<file path="config.mk">
export PLATFORM = asap7
export DESIGN_NAME = lsu_ctrl_flat
export DESIGN_NICKNAME = d
export VERILOG_FILES = /design/src/rtl/lsu_ctrl_if.sv /design/src/rtl/lsu_ctrl.sv /design/src/flat_wrapper.sv
export SDC_FILE = /design/constraint.sdc
export NUM_CORES = 1
export LEC_CHECK = 0
export BUFFER_PORTS_ARGS = -buffer_cell BUFx2_ASAP7_75t_R
export CORE_MARGIN = 1.5
export CORE_UTILIZATION = 48
export CORNER = WC
export CTS_CLUSTER_SIZE = 24
export DETAILED_ROUTE_END_ITERATION = 7
export PLACE_DENSITY = 0.73
export SLEW_MARGIN = 10
export SYNTH_ARGS = -nofsm -noshare
export SYNTH_HDL_FRONTEND = slang
export SYNTH_SLANG_ARGS = --single-unit
</file>
<file path="constraint.sdc">
# times in ps, capacitances in fF
create_clock -name clk -period 990 [get_ports clk]
set_input_delay 99 -clock clk [delete_from_list [all_inputs] [get_ports clk]]
set_output_delay 99 -clock clk [all_outputs]
set_load 5 [all_outputs]
</file>
<file path="src/rtl/lsu_ctrl_if.sv">
// lsu_ctrl_if: request/response and data-memory signals of the load/store unit.
//   req_*  : pipeline request (valid/ready handshake, we, addr, func3, wdata)
//   resp_* : one-cycle completion pulse with load data and error flag
//   mem_*  : word-wide data memory port (address, write strobe, store/load data, ready)
// slave  : the LSU side.
// master : the environment side (pipeline plus data memory).
interface lsu_ctrl_if;
    logic        req_valid;
    logic        req_ready;
    logic        req_we;
    logic [31:0] req_addr;
    logic [2:0]  req_func3;
    logic [31:0] req_wdata;
    logic        resp_valid;
    logic [31:0] resp_rdata;
    logic        resp_err;
    logic        mem_writeEn;
    logic [31:0] mem_addr;
    logic [2:0]  mem_func3;
    logic [31:0] mem_storeVal;
    logic [31:0] mem_loadVal;
    logic        mem_data_ready;

    modport slave (
        input  req_valid, req_we, req_addr, req_func3, req_wdata,
        input  mem_loadVal, mem_data_ready,
        output req_ready, resp_valid, resp_rdata, resp_err,
        output mem_writeEn, mem_addr, mem_func3, mem_storeVal
    );

    modport master (
        output req_valid, req_we, req_addr, req_func3, req_wdata,
        output mem_loadVal, mem_data_ready,
        input  req_ready, resp_valid, resp_rdata, resp_err,
        input  mem_writeEn, mem_addr, mem_func3, mem_storeVal
    );
endinterface

</file>
<file path="src/rtl/lsu_ctrl.sv">
// lsu_ctrl: single-outstanding RV32I load/store controller in front of a
// word-wide data memory. Sub-word stores are done as read-modify-write.
//   clk   : clock, rising edge
//   reset : asynchronous, active-low
//   bus   : lsu_ctrl_if.slave (request handshake, response pulse, memory port)
module lsu_ctrl (
    input  logic       clk,
    input  logic       reset,
    lsu_ctrl_if.slave  bus
);
    typedef enum logic [3:0] {
        IDLE, LD_RD, LD_CAP, ST_RD, ST_MRG, ST_WR, ST_WT, RESP, ERR
    } state_t;

    state_t      state, state_nxt;
    logic        we_q;
    logic [31:0] addr_q, wdata_q, sdata_q, rdata_q;
    logic [2:0]  func3_q;

    // func3 / alignment legality; unsigned variants exist only for loads
    function automatic logic legal(input logic we, input logic [2:0] f3, input logic [1:0] a);
        logic ok;
        case (f3)
            3'b000:  ok = 1'b1;
            3'b001:  ok = ~a[0];
            3'b010:  ok = (a == 2'b00);
            3'b100:  ok = ~we;
            3'b101:  ok = ~we & ~a[0];
            default: ok = 1'b0;
        endcase
        return ok;
    endfunction

    // little-endian lane extraction with sign/zero extension
    function automatic logic [31:0] load_ext(input logic [31:0] w, input logic [1:0] a,
                                             input logic [2:0] f3);
        logic [7:0]  b;
        logic [15:0] h;
        logic [31:0] r;
        b = w[{a, 3'b000} +: 8];
        h = a[1] ? w[31:16] : w[15:0];
        case (f3)
            3'b000:  r = {{24{b[7]}}, b};
            3'b001:  r = {{16{h[15]}}, h};
            3'b100:  r = {24'b0, b};
            3'b101:  r = {16'b0, h};
            default: r = w;
        endcase
        return r;
    endfunction

    // replace the addressed byte/half of the old word, keep the rest
    function automatic logic [31:0] merge(input logic [31:0] w, input logic [1:0] a,
                                          input logic [2:0] f3, input logic [31:0] d);
        logic [31:0] r;
        r = w;
        case (f3)
            3'b000:  r[{a, 3'b000} +: 8] = d[7:0];
            3'b001:  if (a[1]) r[31:16] = d[15:0]; else r[15:0] = d[15:0];
            default: r = d;
        endcase
        return r;
    endfunction

    always_ff @(posedge clk or negedge reset) begin
        if (!reset) state <= IDLE;
        else        state <= state_nxt;
    end

    always_comb begin
        state_nxt        = state;
        bus.req_ready    = 1'b0;
        bus.resp_valid   = 1'b0;
        bus.resp_err     = 1'b0;
        bus.resp_rdata   = 32'b0;
        bus.mem_writeEn  = 1'b0;
        bus.mem_addr     = 32'b0;
        bus.mem_storeVal = 32'b0;
        bus.mem_func3    = func3_q;
        case (state)
            IDLE: begin
                bus.req_ready = 1'b1;
                if (bus.req_valid) begin
                    if (!legal(bus.req_we, bus.req_func3, bus.req_addr[1:0])) state_nxt = ERR;
                    else if (!bus.req_we)                                     state_nxt = LD_RD;
                    else if (bus.req_func3 == 3'b010)                         state_nxt = ST_WR;
                    else                                                      state_nxt = ST_RD;
                end
            end
            LD_RD:  begin bus.mem_addr = {addr_q[31:2], 2'b00}; state_nxt = LD_CAP; end
            LD_CAP: begin
                bus.mem_addr = {addr_q[31:2], 2'b00};
                if (bus.mem_data_ready) state_nxt = RESP;
            end
            ST_RD:  begin bus.mem_addr = {addr_q[31:2], 2'b00}; state_nxt = ST_MRG; end
            ST_MRG: begin
                bus.mem_addr = {addr_q[31:2], 2'b00};
                if (bus.mem_data_ready) state_nxt = ST_WR;
            end
            ST_WR: begin
                bus.mem_addr     = {addr_q[31:2], 2'b00};
                bus.mem_storeVal = sdata_q;
                bus.mem_writeEn  = 1'b1;
                state_nxt        = ST_WT;
            end
            ST_WT: begin
                bus.mem_addr     = {addr_q[31:2], 2'b00};
                bus.mem_storeVal = sdata_q;
                if (bus.mem_data_ready) state_nxt = RESP;
            end
            RESP: begin
                bus.resp_valid = 1'b1;
                bus.resp_rdata = we_q ? 32'b0 : rdata_q;
                state_nxt      = IDLE;
            end
            ERR: begin
                bus.resp_valid = 1'b1;
                bus.resp_err   = 1'b1;
                state_nxt      = IDLE;
            end
            default: state_nxt = IDLE;
        endcase
    end

    always_ff @(posedge clk or negedge reset) begin
        if (!reset) begin
            we_q    <= 1'b0;
            addr_q  <= 32'b0;
            func3_q <= 3'b0;
            wdata_q <= 32'b0;
            sdata_q <= 32'b0;
            rdata_q <= 32'b0;
        end else begin
            if (state == IDLE && bus.req_valid) begin
                we_q    <= bus.req_we;
                addr_q  <= bus.req_addr;
                func3_q <= bus.req_func3;
                wdata_q <= bus.req_wdata;
                sdata_q <= bus.req_wdata;   // word stores write this directly
            end
            if (state == LD_CAP && bus.mem_data_ready)
                rdata_q <= load_ext(bus.mem_loadVal, addr_q[1:0], func3_q);
            if (state == ST_MRG && bus.mem_data_ready)
                sdata_q <= merge(bus.mem_loadVal, addr_q[1:0], func3_q, wdata_q);
        end
    end
endmodule

</file>
<file path="src/flat_wrapper.sv">
// flat-port wrapper written by rule: the top's interface ports become plain ports
module lsu_ctrl_flat 
  (clk, reset, bus_req_valid, bus_req_we, bus_req_addr, bus_req_func3, bus_req_wdata, bus_mem_loadVal, bus_mem_data_ready, bus_req_ready, bus_resp_valid, bus_resp_rdata, bus_resp_err, bus_mem_writeEn, bus_mem_addr, bus_mem_func3, bus_mem_storeVal);
  lsu_ctrl_if bus_i ();
  input  logic clk;
  input  logic reset;
  input wire logic [$bits(bus_i.req_valid)-1:0] bus_req_valid;
  input wire logic [$bits(bus_i.req_we)-1:0] bus_req_we;
  input wire logic [$bits(bus_i.req_addr)-1:0] bus_req_addr;
  input wire logic [$bits(bus_i.req_func3)-1:0] bus_req_func3;
  input wire logic [$bits(bus_i.req_wdata)-1:0] bus_req_wdata;
  input wire logic [$bits(bus_i.mem_loadVal)-1:0] bus_mem_loadVal;
  input wire logic [$bits(bus_i.mem_data_ready)-1:0] bus_mem_data_ready;
  output wire logic [$bits(bus_i.req_ready)-1:0] bus_req_ready;
  output wire logic [$bits(bus_i.resp_valid)-1:0] bus_resp_valid;
  output wire logic [$bits(bus_i.resp_rdata)-1:0] bus_resp_rdata;
  output wire logic [$bits(bus_i.resp_err)-1:0] bus_resp_err;
  output wire logic [$bits(bus_i.mem_writeEn)-1:0] bus_mem_writeEn;
  output wire logic [$bits(bus_i.mem_addr)-1:0] bus_mem_addr;
  output wire logic [$bits(bus_i.mem_func3)-1:0] bus_mem_func3;
  output wire logic [$bits(bus_i.mem_storeVal)-1:0] bus_mem_storeVal;
  assign bus_i.req_valid = bus_req_valid;
  assign bus_i.req_we = bus_req_we;
  assign bus_i.req_addr = bus_req_addr;
  assign bus_i.req_func3 = bus_req_func3;
  assign bus_i.req_wdata = bus_req_wdata;
  assign bus_i.mem_loadVal = bus_mem_loadVal;
  assign bus_i.mem_data_ready = bus_mem_data_ready;
  assign bus_req_ready = bus_i.req_ready;
  assign bus_resp_valid = bus_i.resp_valid;
  assign bus_resp_rdata = bus_i.resp_rdata;
  assign bus_resp_err = bus_i.resp_err;
  assign bus_mem_writeEn = bus_i.mem_writeEn;
  assign bus_mem_addr = bus_i.mem_addr;
  assign bus_mem_func3 = bus_i.mem_func3;
  assign bus_mem_storeVal = bus_i.mem_storeVal;
  lsu_ctrl u_core (.clk(clk), .reset(reset), .bus(bus_i));
endmodule
</file>
# Yosys cells after proc, flatten, opt, wreduce, memory -nomap -nowiden
# Index checks and enable logic that the tools add are counted.
[op_classes]
add_sub_neg = 1
eq_ne = 18
shifts = 3
muxes = 26
n_bitwise = 3
reduce_logical = 13
[op_table]
columns = ["cell", "count"]
rows = [
  ["two-way mux 32 bit", 6],
  ["case mux 32 bit (4 select lines)", 1],
  ["case mux 32 bit (2 select lines)", 1],
  ["two-way mux 16 bit", 3],
  ["bitwise mux 32 bit", 1],
  ["variable shift 8 x 7 -> 32 bit (first input constant)", 1],
  ["indexed part select 32 x 6 -> 8 bit", 1],
  ["indexed part select 8 x 7 -> 32 bit", 1],
  ["case mux 4 bit (6 select lines)", 1],
  ["two-way mux 4 bit", 5],
  ["== test 4 x 3 -> 1 bit (second input constant)", 4],
  ["== test 3 bit (second input constant)", 4],
  ["== test 4 x 2 -> 1 bit (second input constant)", 2],
  ["negator 5 -> 7 bit", 1],
  ["== test 3 x 1 -> 1 bit (second input constant)", 2],
  ["zero test 3 bit", 2],
  ["two-way mux 1 bit", 6],
  ["OR reduction 2 bit", 3],
  ["OR reduction 6 bit", 1],
  ["case mux 1 bit (5 select lines)", 1],
  ["== test 4 x 1 -> 1 bit (second input constant)", 1],
  ["== test 4 bit (second input constant)", 1],
  ["zero test 4 bit", 1],
  ["!= test 2 bit (second input constant)", 2],
  ["other kinds (9)", 12],
]
[totals]
register_bits = 136
input_bits = 104
out_inout_bits = 103
word_cells = 71

# Longest topological paths before layout
# Gate-level depths: netlist (run 1).
[logic_depth]
ltp_word = 8
depth_mapped = 7
depth_no_buf = 4

# Least setup slack after synthesis (run 1)
# OpenSTA, ideal clock, no wires.
[synth_path]
path_kind = "register to output"
from = "register u_core.state[1]"
to = "output bus_mem_storeVal[10]"
t_arrival_ps = 363.6
required_ps = 891.0
path_slack_ps = 527.4
path_stages_with_launch = 6
path_buffers = 2
path_cell_list = "DFFASRHQNx1 BUFx3 XOR2x2 NAND3x1 BUFx3 NOR2x1"
[synth_via]
elab_chain_len = 3
word_cells_on_any_way = 4
cone_classes = "2 x eq/ne; 1 x mux; 1 x reduce/logical"
[synth_rtl]
columns = ["element", "line", "text"]
rows = [
  ["start, declared", "lsu_ctrl.sv:15", "state_t state, state_nxt;"],
  ["start signal, assigned", "lsu_ctrl.sv:67", "else state <= state_nxt;"],
  ["== test 4 x 3 -> 1 bit", "lsu_ctrl.sv:80", "case (state)"],
  ["OR reduction 2 bit (no line) (*)", "--", ""],
  ["two-way mux 32 bit (*)", "lsu_ctrl.sv:80", ""],
  ["end, declared", "flat_wrapper.sv:21", "output wire logic [$bits(bus_i.mem_storeVal)-1:0] bus_mem_storeVal;"],
]
# Every way passes the cells marked *; elsewhere a longest branch is shown, timed or not.

# Worst setup path after layout (run 1)
[layout_path]
from = "register u_core.state[1]"
to = "output bus_mem_storeVal[14]"
# The elaborated chain is that of the path after synthesis.

==> results of run 1 <==
==> Yosys cell counts (2+ instances only) <==
cell and instances:
OAI21x1 27, NOR3x1 2, AND4x1 3, AO31x2 6
DFFASRHQNx1 136, OA31x2 14, AO32x1 5, OA22x2 4
BUFx6f 15, AO22x1 8, BUFx4f 7, AND5x1 3
AOI22x1 19, INVx1 44, OR4x1 3, OR3x1 21
AND3x1 25, BUFx2 29, AOI21x1 10, OR2x2 8
NAND3x1 4, AO22x2 8, AND2x2 60, OA21x2 53
OAI22x1 4, BUFx3 23, AO221x1 33, AO21x1 72
NAND2x2 2, NAND2x1 53, NOR2x1 154, INVx2 3
AO211x2 4, OA211x2 13
==> where the power goes <==
part           internal [mW]  switching (mW)
Clock                 0.0655          0.0650
Combinational          0.215           0.298
Sequential             0.221          0.0606
Total                  0.502           0.424
==> logic make-up after synthesis <==
group | after synthesis
and+or+nand+nor | 339
AOI/OAI and AO/OA | 281
DFF | 136
buffers and inverters | 122
other | 2
xor gates and xnor gates | 1
==> worst max-delay path, cell delays in order (launching register included) <==
cell	delay (ps)
DFFASRHQNx1	158
XOR2x2	68
NAND3x1	126
BUFx2	137
NOR2x1	39
BUFx2	51
==> routing by layer <==
layer  share of wire, %  track usage, %  vias to the layer above
M7                    0               0                        -
M6                    0               0                        0
M5                  6.5            4.30                        0
M4                   11            3.27                      156
M1                    -               -                     3568
M2                   36            25.0                     5369
M3                   46            19.6                      752
==> cell usage in the layout, fill, tap and decap left out, types with 27 or more instances in the layout <==
cell type | synthesis | routed
AND2x2 | 60 | 60
AO21x1 | 72 | 71
AO221x1 | 33 | 33
BUFx2 | 29 | 243
DFFASRHQNx1 | 136 | 136
INVx1 | 44 | 43
NAND2x1 | 53 | 53
NOR2x1 | 154 | 154
OA21x2 | 53 | 53
OAI21x1 | 27 | 27
TIEHIx1 | 1 | 136
==> sequential cells by signal, indices dropped and copies added, names as in the netlist <==
register	flops
u_core.we_q	1
u_core.sdata_q	32
u_core.rdata_q	32
u_core.bus.mem_func3	3
u_core.wdata_q	32
u_core.addr_q	32
u_core.state	4
==> metrics by stage <==
stage / instance area (um^2) / total power, mW / hold WS [ps] / instances / util, %
after floorplan: 132 / 0.703 / 70.8 / 1017 / -
after global placement: 145 / 0.791 / 80.7 / 1278 / 56.1
after detailed placement: 145 / 0.795 / 82.3 / 1278 / 56.1
after CTS: 152 / 0.926 / 0.111 / 1326 / 59.1
after global routing: 154 / 0.958 / 0.960 / 1342 / 59.5
final: 154 / 0.927 / 7.12 / 1342 / 59.5
==> timing repair <==
item	CTS	global route
hold buffers	16	16
hold endpoints to repair	59	16
gates resized for setup	0	0
==> area by class of cell <==
class	count	area (um^2)
Clock buffer	17	3.37
Clock inverter	15	3.28
Fill cell	1428	104
Inverter	47	2.11
Multi-Input combinational cell	621	65.4
Sequential cell	136	51.6
Tap cell	118	3.44
Tie cell	138	6.04
Timing Repair Buffer	250	18.4
==> final timing paths <==
kind | depth (start not counted) | slack, ps | start | endpoint
worst min register to register | 1 | 81 | u_core.wdata_q[26] | u_core.wdata_q[26]
worst max-delay path | 5 | 175 | u_core.state[1] | bus_mem_storeVal[14]
worst min-delay path | 3 | 7 | bus_req_wdata[24] | u_core.wdata_q[24]
worst max register to register | 5 | 351 | u_core.state[1] | u_core.sdata_q[20]
max in group asynchronous | 3 | 748 | reset | u_core.addr_q[26]
min in group asynchronous | 2 | 10 | reset | u_core.rdata_q[25]
==> metrics.yaml, run 1 <==
clockRootBuffer: "BUFx4"
clkTransAtPathRegs_ps: 26
relSlewSlack_pct: 16.6
cts_setup_buffers: 0
crit_arrival_ps: 716
tritoncts: "done"
postSynthCellCount: 881
routed-wl-m4_um: 373
die-area_um2: 370
path_class: "reg -> out"
grt_pass1_wl_um: 4960
overflow: 0
port-buffer-count: 204
hold_viol: 0
cts.sinks: 136
fmax_mhz: 1230
core_area_um2: 258
pre_cts_ws_ps: 312
drive_gt1_share_pct: 37.7
yosys_warnings: 1
ys_seq_area_share_pct: 40.8
ys.flop_type: "DFFASRHQNx1"
vias: 9845
timing.final.crit_share_pct: 82.4
ys_async_sr_fraction_pct: 100
tns_ps: 0
dr.pass1.iters: 4
fp.dieW_um: 19.2
grtUsageTotal_pct: 10.6
synth_fa_ha_area_share_pct: 0
layout.nets: 1315
synth_top_area_share_pct: 40.8
grt_pass1_vias: 8779
clock_path_buffers: 2
synth_comb_area_leader: "compound AO/OA/AOI/OAI gates"
syn_area_per_cell_um2: 0.144
clk_latency_ps: 128
fin_worst_skew_ps: 9.72
m3WireLength_um: 1520
drt.antenna.violating_nets: 0
rsz0062_at_grt: "no"
ys_ff_latch: 136
drt-initial-drc-count: 339
die_h_um: 19.2
numCtsBuffers: 17
p_leak_nw: 1500
routed_wirelength_um: 3310
yosysUniqueCellTypes: 40
grt_start_max_net_pins: 70
slew_viol_final: 0
path_max_fanout: 19
dp_hpwl_um: 2440
start_util_pct: 49.0
synth_area_um2: 127
routabilityCongestion: 0.586
cp-end-kind: "primary output"
antenna_cells: 0
tightest_slew_ps: 267
row_count: 59
yosys.area_share.simple_pct: 24.2
cts_htree_levels: 4
setup_ws_ps: 175
synthXorXnorAreaFrac_pct: 0.127
period_needed_ps: 815
area_delta_synth_final_pct: 21.4
wl_per_cell_um: 2.47
cap_violations: 0
setup-violations-final: 0
status: "finished, final reports clean"
io_pins: 207
netlist_top_cells_area: "DFFASRHQNx1 (41%), NOR2x1 (11%), AO21x1 (5.0%)"
peakVddDrop_v: 0.00352
drc: 0
powerDensity_nw_per_um2: 6030
hold_class: "in -> reg"
viasPerCell: 7.34
start_kind: "flip-flop"
synth_compound_area_share_pct: 27.4
wl_m2_um: 1200
required_ps: 891
synth_top_cell_by_area: "DFFASRHQNx1"
No activity file was read; power rests on OpenSTA's default activity.
==> run 2: changes to the inputs <==
- PLACE_DENSITY: 0.73 -> 0.75
- clock period: 990 -> 670 ps (I/O delays scaled with it)
==> run 2 against run 1 <==
Compared with the run above: via count up 4.8%; non-clock buffer count grew 98; largest power group unchanged; sequential share of layout area decreased by 1.6 points; clock power rose by 47%; global-route usage rose by 0.16 points; critical path type unchanged; core utilization increased by 3.1 points; largest cell class unchanged; power grew 49%.
==> metrics.yaml, run 2 (synthesized netlist as in run 1, its figures left out) <==
drt-initial-drc-count: 350
grtUsageTotal_pct: 10.7
wl_m2_um: 1180
wl_per_cell_um: 2.33
overflow: 0
place_inst: 1289
p_clk_share_pct: 13.9
slew_viol_final: 0
m3WireLength_um: 1610
peakVddDrop_v: 0.00529
start_kind: "flip-flop"
port-buffer-count: 204
tns_ps: 0
powerDensity_nw_per_um2: 8560
grt_pass1_wl_um: 5090
status: "finished, final reports clean"
cts.sinks: 136
row_count: 59
setup-violations-final: 0
clk_latency_ps: 125
finalNonFillerCells: 1440
p_comb_share_pct: 55.9
power.switching_uw: 627
worstPathCellList: "OR3x1 -> OR3x2 -> BUFx3 -> NOR2x1 -> BUFx2"
routed_wirelength_um: 3360
whs_ps: 3.39
io_pins: 207
die-area_um2: 370
cp_num_buf_inv: 2
fmax_mhz: 1540
fin_worst_skew_ps: 8.25
drive_gt1_share_pct: 42.4
cp-end-kind: "primary output"
dp_hpwl_um: 2440
clockRootBuffer: "BUFx4"
cts_htree_levels: 4
die_h_um: 19.2
drt.antenna.violating_nets: 0
cap_violations: 0
drc: 0
timing.final.crit_share_pct: 97.2
viasPerCell: 7.17
required_ps: 603
fp.dieW_um: 19.2
clock_path_buffers: 2
path_class: "reg -> out"
final_cell_mix: "BUFx2 (333), NOR2x1 (154), DFFASRHQNx1 (136), TIEHIx1 (136), AO21x1 (71)"
rsz0062_at_grt: "no"
start_util_pct: 49.0
multi_input_area_um2: 65.4
routed-wl-m4_um: 385
regArea_um2: 51.6
grt_pass1_vias: 9467
switching_share_pct: 45.3
hold_viol: 0
tritoncts: "done"
relSlewSlack_pct: 19.0
area_delta_synth_final_pct: 27.7
period_needed_ps: 651
crit_family: "simple AND/OR/NAND/NOR gates"
final_common_cell: "BUFx2"
p_leak_nw: 1610
clkTransAtPathRegs_ps: 25
slowest_delay_ps: 149
vias: 10300
fillers: 1316
tightest_slew_ps: 259
dr.pass1.iters: 4
crit_path_top_delay_cell: "DFFASRHQNx1"
path_max_fanout: 14
sequentialPowerShare_pct: 30.2
numCtsBuffers: 17
crit_arrival_ps: 584
grt_start_max_net_pins: 81
layout.nets: 1413
antenna_cells: 0
core_area_um2: 258
internal_power_uw: 755
routabilityCongestion: 0.592
hold_class: "in -> reg"
==> run 2: timing repair <==
action / 4_1_cts / 5_1_grt
setup endpoints to repair: 23 / 3
hold buffers: 111 / 7
cloned: 0 / 0
resized for setup: 1 / 1
endpoints found under the hold margin: 169 / 43
setup buffers: 0 / 0
==> run 2: metal layers <==
layer / GRT usage (%) / part of all wire (%) / vias to the layer above
M1: - / - / 3764
M2: 24.9 / 35 / 5567
M3: 21.2 / 48 / 839
M4: 2.77 / 11 / 149
M5: 3.76 / 5.4 / 0
M6: 0 / 0 / 0
M7: 0 / 0 / -
==> run 2: final cells by class <==
type / count / share of cell area (%)
well taps: 118 / 2.13
inverters: 47 / 1.31
clock inverters: 14 / 2.02
clock buffers: 18 / 2.21
flip-flops and latches: 136 / 31.9
repair buffers: 348 / 16.2
tie cells: 138 / 3.74
multi-input cells: 621 / 40.5
==> run 2: final timing paths <==
path                            depth (start not counted)                 end  slack (ps)                from
worst max-delay path                                    5   bus_resp_rdata[8]          19     u_core.state[0]
worst min-delay path                                    3  u_core.wdata_q[13]           3   bus_req_wdata[13]
worst max register to register                          4  u_core.sdata_q[18]          98    u_core.addr_q[0]
worst min register to register                          1  u_core.wdata_q[24]          81  u_core.wdata_q[24]
max in group asynchronous                               5   u_core.addr_q[31]         497               reset
min in group asynchronous                               4  u_core.rdata_q[29]          10               reset
==> run 2: worst reg2reg max path, stage delays in order, from the launching register on <==
cell and delay (ps):
DFFASRHQNx1 180, INVx1 125, NAND2x1 130, AO221x1 70
AO22x2 34
==> run 2: power groups by stage <==
| stage | sequential (mW) | combinational, mW | clock [mW] |
|---|---|---|---|
| floorplan | 0.400 | 0.638 | 0 |
| detailed placement | 0.420 | 0.759 | 0 |
| finish | 0.418 | 0.773 | 0.192 |
| global route | 0.423 | 0.804 | 0.201 |
| global placement | 0.419 | 0.754 | 0 |
| CTS | 0.417 | 0.770 | 0.194 |
==> run 2: through the flow <==
stage	utilization, %	power, mW	instance area (um^2)	setup slack, ps
after floorplan	-	1.04	132	239
after global placement	56.5	1.17	146	127
after detailed placement	56.5	1.18	146	117
after CTS	62.3	1.38	161	19.7
after global routing	62.6	1.43	162	3.87
final	62.6	1.38	162	18.9
==> run 3: changes to the inputs <==
- CTS_BUF_LIST: unset -> BUFx16f_ASAP7_75t_R
==> run 3 against run 2 <==
Compared with the run above: die area unchanged; sequential power hardly changed; design area fell by 3.8%; largest power group unchanged; worst hold slack better by 9.8 ps; global-route usage is 0.28 points lower.
==> metrics.yaml, run 3 (synthesized netlist as in run 1, its figures left out) <==
final_common_cell: "BUFx2"
dp_hpwl_um: 2440
vias: 9754
slowest_delay_ps: 146
setup.worst_path.end: "bus_resp_rdata[5]"
cp.depth: 5
dr.pass1.iters: 5
wl_per_cell_um: 2.45
cp-end-kind: "primary output"
hold_class: "in -> reg"
overflow: 0
tritoncts: "done"
regArea_um2: 51.6
cts_setup_buffers: 0
final_cell_mix: "BUFx2 (217), NOR2x1 (154), DFFASRHQNx1 (136), TIEHIx1 (136), AO21x1 (71)"
hold_viol: 0
antenna_cells: 0
relSlewSlack_pct: 18.6
clock_path_buffers: 2
grtUsageTotal_pct: 10.4
grt_start_max_net_pins: 90
hold_start: "bus_req_addr[12]"
fin_worst_skew_ps: 10.6
routed_wirelength_um: 3240
cts_htree_levels: 4
fp.dieW_um: 19.2
die_h_um: 19.2
wl_m2_um: 1160
crit_path_top_delay_cell: "DFFASRHQNx1"
period_needed_ps: 646
start_kind: "flip-flop"
tns_ps: 0
clockRootBuffer: "BUFx16f"
tightest_slew_ps: 261
rsz0062_at_grt: "no"
m3WireLength_um: 1490
drc: 0
core_area_um2: 258
timing.final.crit_share_pct: 96.4
post-route-util_pct: 60.2
cp_num_buf_inv: 2
r2r_end: "u_core.rdata_q[0]"
drt-initial-drc-count: 324
start_util_pct: 49.0
crit_arrival_ps: 579
viasPerCell: 7.36
area_delta_synth_final_pct: 22.9
path_max_fanout: 14
rr_worst_depth: 4
numCtsBuffers: 17
die-area_um2: 370
clkTransAtPathRegs_ps: 20
powerDensity_nw_per_um2: 9210
row_count: 59
io_pins: 207
status: "finished, final reports clean"
slew_viol_final: 0
cp-startpoint: "u_core.state[0]"
peakVddDrop_v: 0.00524
worstPathCellList: "OR3x1 -> OR3x1 -> BUFx2 -> NOR2x1 -> BUFx2"
fillers: 1351
routed-wl-m4_um: 385
cts.sinks: 136
p_total_mw: 1.43
required_ps: 603
clk_latency_ps: 86
crit_family: "simple AND/OR/NAND/NOR gates"
port-buffer-count: 204
ff2ff_setup_slack_ps: 94
p_leak_nw: 1560
multi_input_area_um2: 65.4
drt.antenna.violating_nets: 0
routabilityCongestion: 0.592
layout.nets: 1298
cap_violations: 0
fmax_mhz: 1550
path_class: "reg -> out"
drive_gt1_share_pct: 36.9
grt_pass1_wl_um: 4920
setup-violations-final: 0
whs_ps: 13.2
r2r-start: "u_core.addr_q[0]"
grt_pass1_vias: 8832
[run 3: worst min-delay path by stage]
stage | endpoint | cells after the start
2_1_floorplan | u_core.addr_q[0] | 0
3_3_place_gp | u_core.wdata_q[24] | 1
3_5_place_dp | u_core.wdata_q[26] | 1
4_1_cts | u_core.rdata_q[25] | 1
5_1_grt | u_core.addr_q[8] | 2
6_report | u_core.addr_q[12] | 2
[run 3: timing repair]
item	CTS	global route
resized for setup	0	0
hold endpoints to repair	0	7
hold buffers	0	2
[run 3: layout make-up]
cell class,count,share of cell area [%]
Multi-Input combinational cell,621,42.1
Sequential cell,136,33.2
Tie cell,138,3.88
Timing Repair Buffer,233,11.7
Inverter,47,1.36
Clock inverter,15,2.14
Tap cell,118,2.21
Clock buffer,17,3.51
[run 3: stage by stage]
step	instance area [um^2]	setup WS [ps]	std cells
after floorplan	132	239	1017
after global placement	146	127	1289
after detailed placement	146	117	1289
after CTS	155	28.3	1321
after global routing	155	9.89	1325
final	155	24.1	1325
[run 3: routing by layer]
layer,share of wire (%),up-vias,track usage (%)
M4,12,154,3.31
M5,6.5,2,4.23
M1,-,3534,-
M6,0,0,0
M7,0,-,0
M3,46,768,19.7
M2,36,5296,24.3
[run 3: power by group]
part	switching, mW	internal [mW]
sequential	0.0912	0.327
clock	0.103	0.148
combinational	0.438	0.323
